==> src/rtl/cix_seq_pkg.sv <==
// cix_seq_pkg: shared encodings for the cix_seq bit-index counter.
//   cix_mode_e  : operation select (ctz, clz, popcount ones, popcount zeros)
//   cix_state_e : sequencer states
package cix_seq_pkg;

    typedef enum logic [1:0] {
        CIX_CTZ  = 2'b00,
        CIX_CLZ  = 2'b01,
        CIX_POP1 = 2'b10,
        CIX_POP0 = 2'b11
    } cix_mode_e;

    typedef enum logic [1:0] {
        IDLE = 2'b00,
        BUSY = 2'b01,
        DONE = 2'b10
    } cix_state_e;

endpackage

==> src/rtl/cix_chunk.sv <==
// cix_chunk: combinational per-chunk counter for one W = 2^ORDER bit chunk.
//   chunk   : W-bit slice of the operand
//   mode    : operation select
//   count   : ctz/clz -> trailing/leading zeros (W when chunk is zero),
//             pop1 -> ones, pop0 -> zeros
//   nonzero : chunk has at least one bit set
module cix_chunk
    import cix_seq_pkg::*;
#(
    parameter int ORDER = 3
) (
    input  logic [2**ORDER-1:0] chunk,
    input  cix_mode_e           mode,
    output logic [ORDER:0]      count,
    output logic                nonzero
);
    localparam int W = 2**ORDER;

    logic [ORDER:0] ones;
    logic [ORDER:0] tz;
    logic [ORDER:0] lz;

    always_comb begin
        ones = '0;
        tz   = (ORDER+1)'(W);
        lz   = (ORDER+1)'(W);
        for (int i = 0; i < W; i++)
            ones = ones + (ORDER+1)'(chunk[i]);
        // Scan downward so the lowest set bit wins.
        for (int i = W-1; i >= 0; i--)
            if (chunk[i]) tz = (ORDER+1)'(i);
        // Scan upward so the highest set bit wins.
        for (int i = 0; i < W; i++)
            if (chunk[i]) lz = (ORDER+1)'(W-1-i);
        case (mode)
            CIX_CTZ:  count = tz;
            CIX_CLZ:  count = lz;
            CIX_POP1: count = ones;
            default:  count = (ORDER+1)'(W) - ones;
        endcase
    end

    assign nonzero = |chunk;

endmodule

==> src/rtl/cix_seq.sv <==
// cix_seq: multi-cycle ctz / clz / popcount over WORDS chunks of 2^ORDER bits,
// one chunk per clock, early exit for ctz/clz, valid/ready on both sides.
//   clock, reset     : clock, asynchronous active-high reset
//   in_valid/in_ready: request handshake (ready only in IDLE)
//   in_mode, in_data : operation and N-bit operand
//   out_valid/out_ready : result handshake (valid only in DONE)
//   out_count        : RW-bit result
//   out_zero         : ctz/clz no bit set; popcount result is zero
module cix_seq
    import cix_seq_pkg::*;
#(
    parameter  int ORDER = 3,
    parameter  int WORDS = 4,
    localparam int W     = 2**ORDER,
    localparam int N     = W * WORDS,
    localparam int RW    = $clog2(N+1)
) (
    input  logic          clock,
    input  logic          reset,
    input  logic          in_valid,
    output logic          in_ready,
    input  logic [1:0]    in_mode,
    input  logic [N-1:0]  in_data,
    output logic          out_valid,
    input  logic          out_ready,
    output logic [RW-1:0] out_count,
    output logic          out_zero
);
    localparam int IW = (WORDS > 1) ? $clog2(WORDS) : 1;

    cix_state_e    state, state_d;
    cix_mode_e     mode_q, mode_d;
    logic [N-1:0]  data_q, data_d;
    logic [IW-1:0] idx, idx_d;
    logic [RW-1:0] acc, acc_d, step_sum;
    logic          zero_q, zero_d;

    logic [W-1:0]   chunk;
    logic [ORDER:0] chunk_cnt;
    logic           chunk_nz;
    logic           last;

    assign chunk = data_q[int'(idx)*W +: W];

    cix_chunk #(.ORDER(ORDER)) u_chunk (
        .chunk   (chunk),
        .mode    (mode_q),
        .count   (chunk_cnt),
        .nonzero (chunk_nz)
    );

    // clz walks from the top chunk down, everything else from chunk 0 up.
    assign last     = (mode_q == CIX_CLZ) ? (idx == '0) : (idx == IW'(WORDS-1));
    assign step_sum = acc + RW'(chunk_cnt);

    always_comb begin
        state_d = state;
        mode_d  = mode_q;
        data_d  = data_q;
        idx_d   = idx;
        acc_d   = acc;
        zero_d  = zero_q;
        case (state)
            IDLE: begin
                if (in_valid) begin
                    state_d = BUSY;
                    mode_d  = cix_mode_e'(in_mode);
                    data_d  = in_data;
                    acc_d   = '0;
                    zero_d  = 1'b0;
                    idx_d   = (cix_mode_e'(in_mode) == CIX_CLZ) ? IW'(WORDS-1) : '0;
                end
            end
            BUSY: begin
                // A zero chunk contributes W in ctz/clz, so an all-zero
                // operand naturally accumulates to N.
                acc_d = step_sum;
                if (mode_q == CIX_CTZ || mode_q == CIX_CLZ) begin
                    if (chunk_nz) begin
                        state_d = DONE;
                        zero_d  = 1'b0;
                    end else if (last) begin
                        state_d = DONE;
                        zero_d  = 1'b1;
                    end else begin
                        idx_d = (mode_q == CIX_CLZ) ? idx - 1'b1 : idx + 1'b1;
                    end
                end else begin
                    if (last) begin
                        state_d = DONE;
                        zero_d  = (step_sum == '0);
                    end else begin
                        idx_d = idx + 1'b1;
                    end
                end
            end
            DONE: begin
                if (out_ready) state_d = IDLE;
            end
            default: state_d = IDLE;
        endcase
    end

    always_ff @(posedge clock or posedge reset) begin
        if (reset) begin
            state  <= IDLE;
            mode_q <= CIX_CTZ;
            data_q <= '0;
            idx    <= '0;
            acc    <= '0;
            zero_q <= 1'b0;
        end else begin
            state  <= state_d;
            mode_q <= mode_d;
            data_q <= data_d;
            idx    <= idx_d;
            acc    <= acc_d;
            zero_q <= zero_d;
        end
    end

    assign in_ready  = (state == IDLE);
    assign out_valid = (state == DONE);
    assign out_count = acc;
    assign out_zero  = zero_q;

endmodule

==> config.mk <==
export PLATFORM = asap7
export DESIGN_NAME = cix_seq
export DESIGN_NICKNAME = d
export VERILOG_FILES = /design/src/rtl/cix_seq_pkg.sv /design/src/rtl/cix_chunk.sv /design/src/rtl/cix_seq.sv
export SDC_FILE = /design/constraint.sdc
export NUM_CORES = 1
export LEC_CHECK = 0
export ABC_AREA = 1
export BUFFER_PORTS_ARGS = -buffer_cell BUFx2_ASAP7_75t_R
export CAP_MARGIN = 20
export CORE_MARGIN = 1.5
export CORE_UTILIZATION = 60
export CORNER = BC
export CTS_CLUSTER_SIZE = 12
export DETAILED_ROUTE_END_ITERATION = 7
export PLACE_DENSITY = 0.92
export SYNTH_ARGS = -nofsm -noshare
export SYNTH_HDL_FRONTEND = slang
export SYNTH_HIERARCHICAL = 1
export SYNTH_MINIMUM_KEEP_SIZE = 0
export SYNTH_SLANG_ARGS = --single-unit
export TNS_END_PERCENT = 20
==> constraint.sdc <==
# times in ps, capacitances in fF
create_clock -name clock -period 1150 [get_ports clock]
set_input_delay 115 -clock clock [delete_from_list [all_inputs] [get_ports clock]]
set_output_delay 115 -clock clock [all_outputs]
set_load 1 [all_outputs]
==> results of run 1 <==
==> cells by family (layout without fill, tap and decap cells) <==
family	count (synthesis)	after routing	share of synthesized area
other	1	45	0.000966
AO/OA/AOI/OAI	92	92	0.222
buffers and inverters	59	101	0.0792
XOR/XNOR	8	8	0.0290
adder cells (fa/ha/maj)	5	5	0.0225
flip-flops	45	45	0.377
AND/OR/NAND/NOR	127	127	0.269
==> routing by layer <==
metal	share of wire	vias to the layer above	global-route usage
M6	0	0	0
M1	-	1193	-
M4	0.096	29	0.0259
M2	0.35	1709	0.154
M5	0.037	0	0.0188
M7	0	-	0
M3	0.51	161	0.151
==> cell usage in the layout, fill, tap and decap left out, types with 3 or more instances in the layout <==
cell type and n:
DFFASRHQNx1 45, AO21x2 4, NOR2x1 25, OAI22x1 3, XOR2x2 6, NAND3x1 3, AO21x1 9, AND3x1 4
NAND2x2 5, INVx2 10, OAI21x1 12, BUFx2 52, INVx1 33, AOI21x1 17, NOR2x2 5, AND2x2 5
INVx4 3, FAx1 5, TIEHIx1 45, AO32x1 11, NAND2x1 77, OA21x2 34
==> per-stage QoR <==
step / cells / utilization / worst slack (ps) / hold slack, ps
floorplan: 381 / - / 592 / 38.0
global placement: 477 / 0.707 / 510 / 39.0
detailed placement: 477 / 0.707 / 487 / 40.6
CTS: 485 / 0.715 / 483 / 40.5
global route: 485 / 0.715 / 452 / 41.4
finish: 485 / 0.715 / 481 / 40.5
==> worst paths after layout <==
path	from	endpoint	depth (start not counted)
setup / recovery	idx[0]	out_zero	19
hold / removal	out_count[5]	out_count[5]	1
setup reg to reg	idx[0]	out_zero	19
hold reg to reg	out_count[5]	out_count[5]	1
max in group asynchronous	reset	data_q[13]	3
min in group asynchronous	reset	data_q[3]	3
==> sequential cells by signal, summed over array words and instances (netlist names) <==
| register | cells |
|---|---|
| out_zero | 1 |
| state | 2 |
| out_count | 6 |
| mode_q | 2 |
| data_q | 32 |
| idx | 2 |
==> final cells by class <==
| class | count | area share |
|---|---|---|
| Inverter | 46 | 0.0437 |
| Tie cell | 45 | 0.0380 |
| Sequential cell | 45 | 0.330 |
| Tap cell | 62 | 0.0349 |
| Clock buffer | 6 | 0.00846 |
| Clock inverter | 2 | 0.00338 |
| Multi-Input combinational cell | 232 | 0.475 |
| Timing Repair Buffer | 47 | 0.0665 |
==> results.toml, run 1 <==
[worst_setup_path]
cpPeakStageDelay_ps = 113
cp.arrival_ps = 706
path_class = "register to register"
worstSetupEndpointType = "register"
critical_path.max_fanout = 20
slowest_stage = "DFFASRHQNx1"
r2r_slack_ps = 481
cp-start-kind = "register"
cp.required_ps = 1187
path_buf_inv = 3
cp_top_family = "adder cells"
worst_path_most_repeated_cell = "FAx1"
crit_chain = "INVx2, NAND2x1, AO32x1, INVx1, FAx1, INVx1, FAx1, FAx1, FAx1, NOR2x1, AO21x1, NAND3x1, FAx1, NAND2x1, NOR2x1, OAI21x1, NOR2x1, AOI21x1, OAI21x1"

[drt]
drt-m2-wl_um = 278
m4_length_um = 76
via_per_inst = 6.38
drc = 0
routed_wirelength_um = 791
drt_iter0_drc = 54
vias = 3092
postRouteAntennaNets = 0
wl_m3_um = 406
wl_per_cell_um = 1.63
drt_first_pass_iters = 3

[finish]
layout.area.seq_um2 = 17.1
multi_input_area_um2 = 24.6
antenna_cells = 0
layout-drive-gt1-share = 0.305
nets = 465
fillers = 360
postLayoutCellArea_um2 = 51.7
areaGrowthSynthToFinish_pct = 14.3

[outcome]
status = "complete, no violations"

[sta]
max_freq_ghz = 1.50
rsz0062_at_grt = "no"
slew_violations = 0
fin_crit_sh = 0.582
worst_pin_slew_ps = 254
period_minus_slack_ps = 669
finClkSkew_ps = 4.22
finalSetupViolations = 0
slew_headroom = 0.206
fin_tns_setup_ps = 0
hold_violations = 0

[yosys]
yosys-top-cells-count = "77 x NAND2x1, 45 x DFFASRHQNx1, 34 x OA21x2, 33 x INVx1, 25 x NOR2x1"
synth_top_cell_area_share = 0.377
yosys_warnings = 33
syn_inst = 337
synth.area.top_cells = "DFFASRHQNx1 38%, NAND2x1 15%, OA21x2 7.7%"
async_flop_share = 1.00
synth.distinct_cells = 32
ys_ff_latch = 45
synth_top_area_cell = "DFFASRHQNx1"
synthesis.area_um2 = 45.3
yosysMostFrequentCell = "NAND2x1"
synth_ff_type = "DFFASRHQNx1"
ys_seq_area_frac = 0.377
syn_area_per_cell_um2 = 0.134

[clock_network]
numCtsBuffers = 5
insertion_delay_ps = 41
cts_tree = "built"
cts_resized = 0
post-cts-setup-buffer-count = 0
ctsHoldBuffers = 0
clockRootBuffer = "BUFx2"
htree_levels = 2
clk_path_buf_depth = 2
cts_sinks = 45
clk_pin_slew_ps = 31

[die]
initial_utilization = 0.626
boundaryPins = 47
dieArea_um2 = 137
fp.dieW_um = 11.7
row_count = 31
die_y_um = 11.7
design.core.area_um2 = 72.3

[placement]
finalWeightedCongestion = 0.542
portBuffers = 46
place_area_um2 = 51.1
place_hpwl_um = 642

[flow_run]
maxCapViolCount = 0

[global_routing]
grt_pass1_wl_um = 1320
grt_pass1_vias = 2928
gr-total-overflow = 0
grt.total_usage = 0.0720
grt_start_max_net_pins = 69

[hold_path]
worstHoldPathType = "register to register"
Power of run 1 is not shown: default switching activity piles up to over one toggle a cycle in this logic, so the estimate is an artifact.
==> run 2: changes to the inputs <==
--- a/config.mk
+++ b/config.mk
@@ -5,15 +5,15 @@
 export SDC_FILE = /design/constraint.sdc
 export NUM_CORES = 1
 export LEC_CHECK = 0
-export ABC_AREA = 1
+export ABC_AREA = 0
 export BUFFER_PORTS_ARGS = -buffer_cell BUFx2_ASAP7_75t_R
 export CAP_MARGIN = 20
 export CORE_MARGIN = 1.5
-export CORE_UTILIZATION = 60
+export CORE_UTILIZATION = 52
 export CORNER = BC
 export CTS_CLUSTER_SIZE = 12
 export DETAILED_ROUTE_END_ITERATION = 7
-export PLACE_DENSITY = 0.92
+export PLACE_DENSITY = 0.86
 export SYNTH_ARGS = -nofsm -noshare
 export SYNTH_HDL_FRONTEND = slang
 export SYNTH_HIERARCHICAL = 1
==> constraint.sdc (replaced) <==
# times in ps, capacitances in fF
create_clock -name clock -period 580 [get_ports clock]
set_input_delay 58 -clock clock [delete_from_list [all_inputs] [get_ports clock]]
set_output_delay 58 -clock clock [all_outputs]
set_load 1 [all_outputs]
==> results.toml, run 2 <==
[outcome]
status = "complete, no violations"

[die]
initial_utilization = 0.531
design.core.area_um2 = 80.4
boundaryPins = 47
die_y_um = 12.1
dieArea_um2 = 145
fp.dieW_um = 12.1
row_count = 33

[drt]
routed_wirelength_um = 793
drt_first_pass_iters = 2
wl_per_cell_um = 1.68
via_per_inst = 6.65
vias = 3130
drt_iter0_drc = 118
dr.max_layer_used = "M5"
drc = 0
postRouteAntennaNets = 0
m4_length_um = 89
drt-m2-wl_um = 262
wl_m3_um = 403

[clock_network]
clk_path_buf_depth = 2
numCtsBuffers = 5
ctsHoldBuffers = 0
clockRootBuffer = "BUFx2"
insertion_delay_ps = 43
cts_sinks = 45
htree_levels = 2
clk_pin_slew_ps = 34
cts_tree = "built"

[finish]
instances_no_fill = 471
layout-drive-gt1-share = 0.375
top_register = "data_q"
largest_reg_flops = 32
layout_commonest_cell = "BUFx2"
nets = 447
final_cell_mix = "51 x BUFx2, 45 x DFFASRHQNx1, 45 x TIEHIx1"
areaGrowthSynthToFinish_pct = 17.7
antenna_cells = 0

[yosys]
synth.distinct_cells = 35
synth_ff_type = "DFFASRHQNx1"
synth_top_area_cell = "DFFASRHQNx1"
syn_area_per_cell_um2 = 0.136
yosys_warnings = 33
syn_inst = 315
synth.area.top_cells = "DFFASRHQNx1 40%, OA21x2 9.6%, NAND2x1 8.0%"
ys_ff_latch = 45
yosys-top-cells-count = "45 x DFFASRHQNx1, 40 x OA21x2, 39 x NAND2x1, 38 x INVx1, 30 x AO21x1"
yosysMostFrequentCell = "DFFASRHQNx1"
synth_top_cell_area_share = 0.399
ys_seq_area_frac = 0.399
async_flop_share = 1.00
synthesis.area_um2 = 42.7

[worst_setup_path]
critical_path.max_fanout = 10
path_class = "register to register"
cp-startpoint = "idx[1]"
r2r-start = "idx[1]"
crit_chain = "BUFx6f, BUFx6f, NAND2x1, OA211x2, AO21x1, INVx1, FAx1, INVx1, FAx1, FAx1, FAx1, XNOR2x2, AO221x1, FAx1, XNOR2x2, XNOR2x2, AND4x1, OA211x2, OA21x2"
cp_top_family = "adder cells"
cp.arrival_ps = 579
path_buf_inv = 4
cpPeakStageDelay_ps = 58
worst_path_most_repeated_cell = "FAx1"
worstSetupEndpointType = "register"
slowest_stage = "FAx1"
cp-start-kind = "register"
cp.required_ps = 611

[placement]
place_hpwl_um = 613
dpl.cell_count = 460
portBuffers = 46
finalWeightedCongestion = 0.560
preCtsSetupSlack_ps = 14.5

[sta]
fin_crit_sh = 0.945
final.setup.worst_slack_ps = 31.8
worst_pin_slew_ps = 206
max_freq_ghz = 1.82
fin_tns_setup_ps = 0
period_minus_slack_ps = 548
hold_violations = 0
slew_headroom = 0.356
slew_violations = 0
finalSetupViolations = 0
rsz0062_at_grt = "no"
finClkSkew_ps = 5.25

[hold_path]
min-delay-start = "in_data[30]"
worstHoldPathType = "primary input to register"

[global_routing]
grt_pass1_vias = 2906
grt_start_max_net_pins = 61
gr-total-overflow = 0
grt_pass1_wl_um = 1350
grt.total_usage = 0.0684

[flow_run]
maxCapViolCount = 0
## run 2: cell types whose count changed after synthesis, sizes merged, moves of 5 or more
cell,before,now
OA211,0,13
NOR2,30,8
XNOR2,1,9
AO21,13,30
AO32,11,3
AOI21,17,0
XOR2,7,2
OAI21,12,18
NAND2,82,39
INV,46,40
OR2,0,10
OA21,34,40
## run 2: layout make-up
cell class              instances  area (um2)
multi-input cells             214        22.6
repair buffers                 53        4.14
fillers                       417        30.1
clock buffers                   6       0.598
tie cells                      45        1.97
flip-flops and latches         45        17.1
inverters                      40        1.78
clock inverters                 2       0.204
well taps                      66        1.92
## run 2: final timing paths
check,slack [ps],to,depth (start not counted)
worst max register to register,32,out_zero,19
max in group asynchronous,504,out_count[4],3
worst max-delay path,32,out_zero,19
worst min-delay path,26,data_q[30],2
min in group asynchronous,31,data_q[4],3
worst min register to register,44,out_count[1],1
## run 2: kinds of logic (layout without fill, tap and decap cells)
kind of cell	count (synthesis)	in the layout	synth area share
AOI/OAI and AO/OA	110	110	0.271
buffers and inverters	55	101	0.0724
and+or+nand+nor	86	86	0.184
xor gates and xnor gates	11	11	0.0417
DFF	45	45	0.399
adders and majority gates	7	7	0.0300
other	1	45	0.00102
## run 2: worst reg2reg max path, stage delays in order, from the launching register on
cell,delay (ps)
DFFASRHQNx1,47
BUFx6f,18
BUFx6f,14
NAND2x1,5
OA211x2,26
AO21x1,23
INVx1,17
FAx1,38
INVx1,12
FAx1,43
FAx1,34
FAx1,58
XNOR2x2,32
AO221x1,29
FAx1,29
XNOR2x2,35
XNOR2x2,22
AND4x1,21
OA211x2,20
OA21x2,15
## run 2: metrics by stage
stage / instance area, um2 / hold slack [ps] / utilization
after floorplan: 44.6 / 41.2 / -
after global placement: 49.0 / 43.4 / 0.610
after detailed placement: 49.0 / 43.7 / 0.610
after CTS: 49.8 / 25.6 / 0.620
after global routing: 50.2 / 22.7 / 0.625
final: 50.2 / 25.6 / 0.625
## run 2: repair_timing
item                       4_1_cts  5_1_grt
gates resized for setup          0        0
setup buffers                    0        3
setup endpoints to repair        0        1
## run 2: layer usage
layer  vias to the layer above  GRT usage
M1                        1180          -
M7                           -          0
M6                           0          0
M3                         235      0.139
M4                          39     0.0186
M5                           0     0.0256
M2                        1676      0.149
Power of run 2 is left out for the same reason.
==> run 3: changes to the inputs <==
--- a/config.mk
+++ b/config.mk
@@ -9,14 +9,12 @@
 export BUFFER_PORTS_ARGS = -buffer_cell BUFx2_ASAP7_75t_R
 export CAP_MARGIN = 20
 export CORE_MARGIN = 1.5
-export CORE_UTILIZATION = 52
+export CORE_UTILIZATION = 53
 export CORNER = BC
 export CTS_CLUSTER_SIZE = 12
 export DETAILED_ROUTE_END_ITERATION = 7
 export PLACE_DENSITY = 0.86
 export SYNTH_ARGS = -nofsm -noshare
 export SYNTH_HDL_FRONTEND = slang
-export SYNTH_HIERARCHICAL = 1
-export SYNTH_MINIMUM_KEEP_SIZE = 0
 export SYNTH_SLANG_ARGS = --single-unit
 export TNS_END_PERCENT = 20
==> constraint.sdc (replaced) <==
# times in ps, capacitances in fF
create_clock -name clock -period 580 [get_ports clock]
set_input_delay 58 -clock clock [delete_from_list [all_inputs] [get_ports clock]]
set_output_delay 58 -clock clock [all_outputs]
set_load 0.5 [all_outputs]
==> results.toml, run 3 <==
[outcome]
status = "complete, no violations"

[clock_network]
clk_path_buf_depth = 2
cts_tree = "built"
clockRootBuffer = "BUFx2"
insertion_delay_ps = 42
cts_resized = 0
post-cts-setup-buffer-count = 0
ctsHoldBuffers = 0
numCtsBuffers = 5
htree_levels = 2
clk_pin_slew_ps = 33
cts_sinks = 45

[finish]
top_register = "data_q"
layout_commonest_cell = "BUFx2"
final_cell_mix = "52 x BUFx2, 45 x DFFASRHQNx1, 45 x TIEHIx1"
fillers = 461
postLayoutCellArea_um2 = 54.4
multi_input_area_um2 = 28.0
layout.area.seq_um2 = 17.1
nets = 447
antenna_cells = 0
layout-drive-gt1-share = 0.411
largest_reg_flops = 32
final_util = 0.627
areaGrowthSynthToFinish_pct = 13.7

[global_routing]
grt.total_usage = 0.0696
grt_pass1_vias = 3069
grt_pass1_wl_um = 1420
grt_start_max_net_pins = 46
gr-total-overflow = 0

[placement]
place_hpwl_um = 692
portBuffers = 46
preCtsSetupSlack_ps = 30.7
place_area_um2 = 53.8
finalWeightedCongestion = 0.617

[sta]
finClkSkew_ps = 4.29
slew_violations = 0
hold_violations = 0
fin_crit_sh = 0.959
final.setup.worst_slack_ps = 24.0
rsz0062_at_grt = "no"
finalSetupViolations = 0
fin_tns_setup_ps = 0
period_minus_slack_ps = 556
max_freq_ghz = 1.80
slew_headroom = 0.516
worst_pin_slew_ps = 155

[hold_path]
worstHoldPathType = "primary input to register"

[yosys]
syn_area_per_cell_um2 = 0.149
synth_top_cell_area_share = 0.356
yosys-top-cells-count = "45 x DFFASRHQNx1, 30 x NAND2x1, 27 x OA21x2, 26 x AND2x2, 21 x INVx1"
ys_seq_area_frac = 0.356
async_flop_share = 1.00
synth.area.top_cells = "DFFASRHQNx1 36%, AO211x2 8.3%, OA21x2 5.8%"
synthesis.area_um2 = 47.9
synth.distinct_cells = 47
yosysMostFrequentCell = "DFFASRHQNx1"
synth_ff_type = "DFFASRHQNx1"
synth_top_area_cell = "DFFASRHQNx1"
yosys_warnings = 1
syn_inst = 322
ys_ff_latch = 45

[worst_setup_path]
r2r_slack_ps = 24
cpPeakStageDelay_ps = 59
critical_path.max_fanout = 25
slowest_stage = "FAx1"
cp-start-kind = "register"
r2r-start = "idx[0]"
cp.arrival_ps = 595
path_buf_inv = 2
cp_top_family = "compound AO/OA/AOI/OAI gates"
cp-startpoint = "idx[0]"
worstSetupEndpointType = "register"
crit_chain = "INVx3, AO211x2, AND2x2, XOR2x2, XNOR2x2, FAx1, INVx1, FAx1, NOR2x1, AOI221x1, NAND2x1, AND2x2, FAx1, XNOR2x2, XNOR2x2, OA211x2, OA211x2, OA211x2"
cp.required_ps = 619
path_class = "register to register"
cp.depth = 18
rr_worst_depth = 18
endpoint = "out_zero"
r2r-end = "out_zero"

[drt]
drc = 0
via_per_inst = 6.88
vias = 3262
drt_first_pass_iters = 4
routed_wirelength_um = 853
wl_per_cell_um = 1.80
drt_iter0_drc = 93
postRouteAntennaNets = 0

[die]
boundaryPins = 47
design.core.area_um2 = 86.8
row_count = 34
dieArea_um2 = 156
fp.dieW_um = 12.5
initial_utilization = 0.552
die_y_um = 12.5

[flow_run]
maxCapViolCount = 0
==> run 3: worst min-delay path by stage <==
stage | start | cells past startpoint | end | slack, ps
4_1_cts | in_data[11] | 3 | data_q[11] | 24
3_5_place_dp | data_q[26] | 1 | data_q[26] | 42
6_report | in_data[15] | 3 | data_q[15] | 24
3_3_place_gp | data_q[26] | 1 | data_q[26] | 41
2_1_floorplan | data_q[26] | 1 | data_q[26] | 39
5_1_grt | in_data[11] | 3 | data_q[11] | 23
==> run 3: logic make-up (layout without fill, tap and decap cells) <==
family	count (synthesis)	count (layout)	share of synthesized area
XOR/XNOR	9	9	0.0302
AO/OA/AOI/OAI	113	113	0.327
flip-flops	45	45	0.356
adder cells (fa/ha/maj)	6	6	0.0225
buffers and inverters	41	81	0.0585
other	1	45	0.000914
AND/OR/NAND/NOR	107	107	0.204
==> run 3: tightest hold or removal path, stage by stage <==
cell,delay (ps)
BUFx2,11
NOR2x1,7
AOI21x1,6
==> run 3: cell type report <==
class / count / area share
repair buffers: 50 / 0.0681
multi-input cells: 235 / 0.515
flip-flops and latches: 45 / 0.314
tie cells: 45 / 0.0362
inverters: 23 / 0.0198
clock inverters: 2 / 0.00322
clock buffers: 6 / 0.00804
well taps: 68 / 0.0364
==> run 3: stage by stage <==
stage          std cells  hold slack (ps)
5_1_grt              474             22.7
6_report             474             24.2
4_1_cts              474             24.5
3_3_place_gp         466             41.4
3_5_place_dp         466             41.5
2_1_floorplan        366             39.4
==> run 3: per-layer routing <==
metal,track usage,routed length (um),part of all wire
M2,0.154,305,0.36
M6,0,0,0
M3,0.141,433,0.51
M4,0.0261,81,0.095
M7,0,0,0
M5,0.0180,33,0.039
Power of run 3 is left out for the same reason.
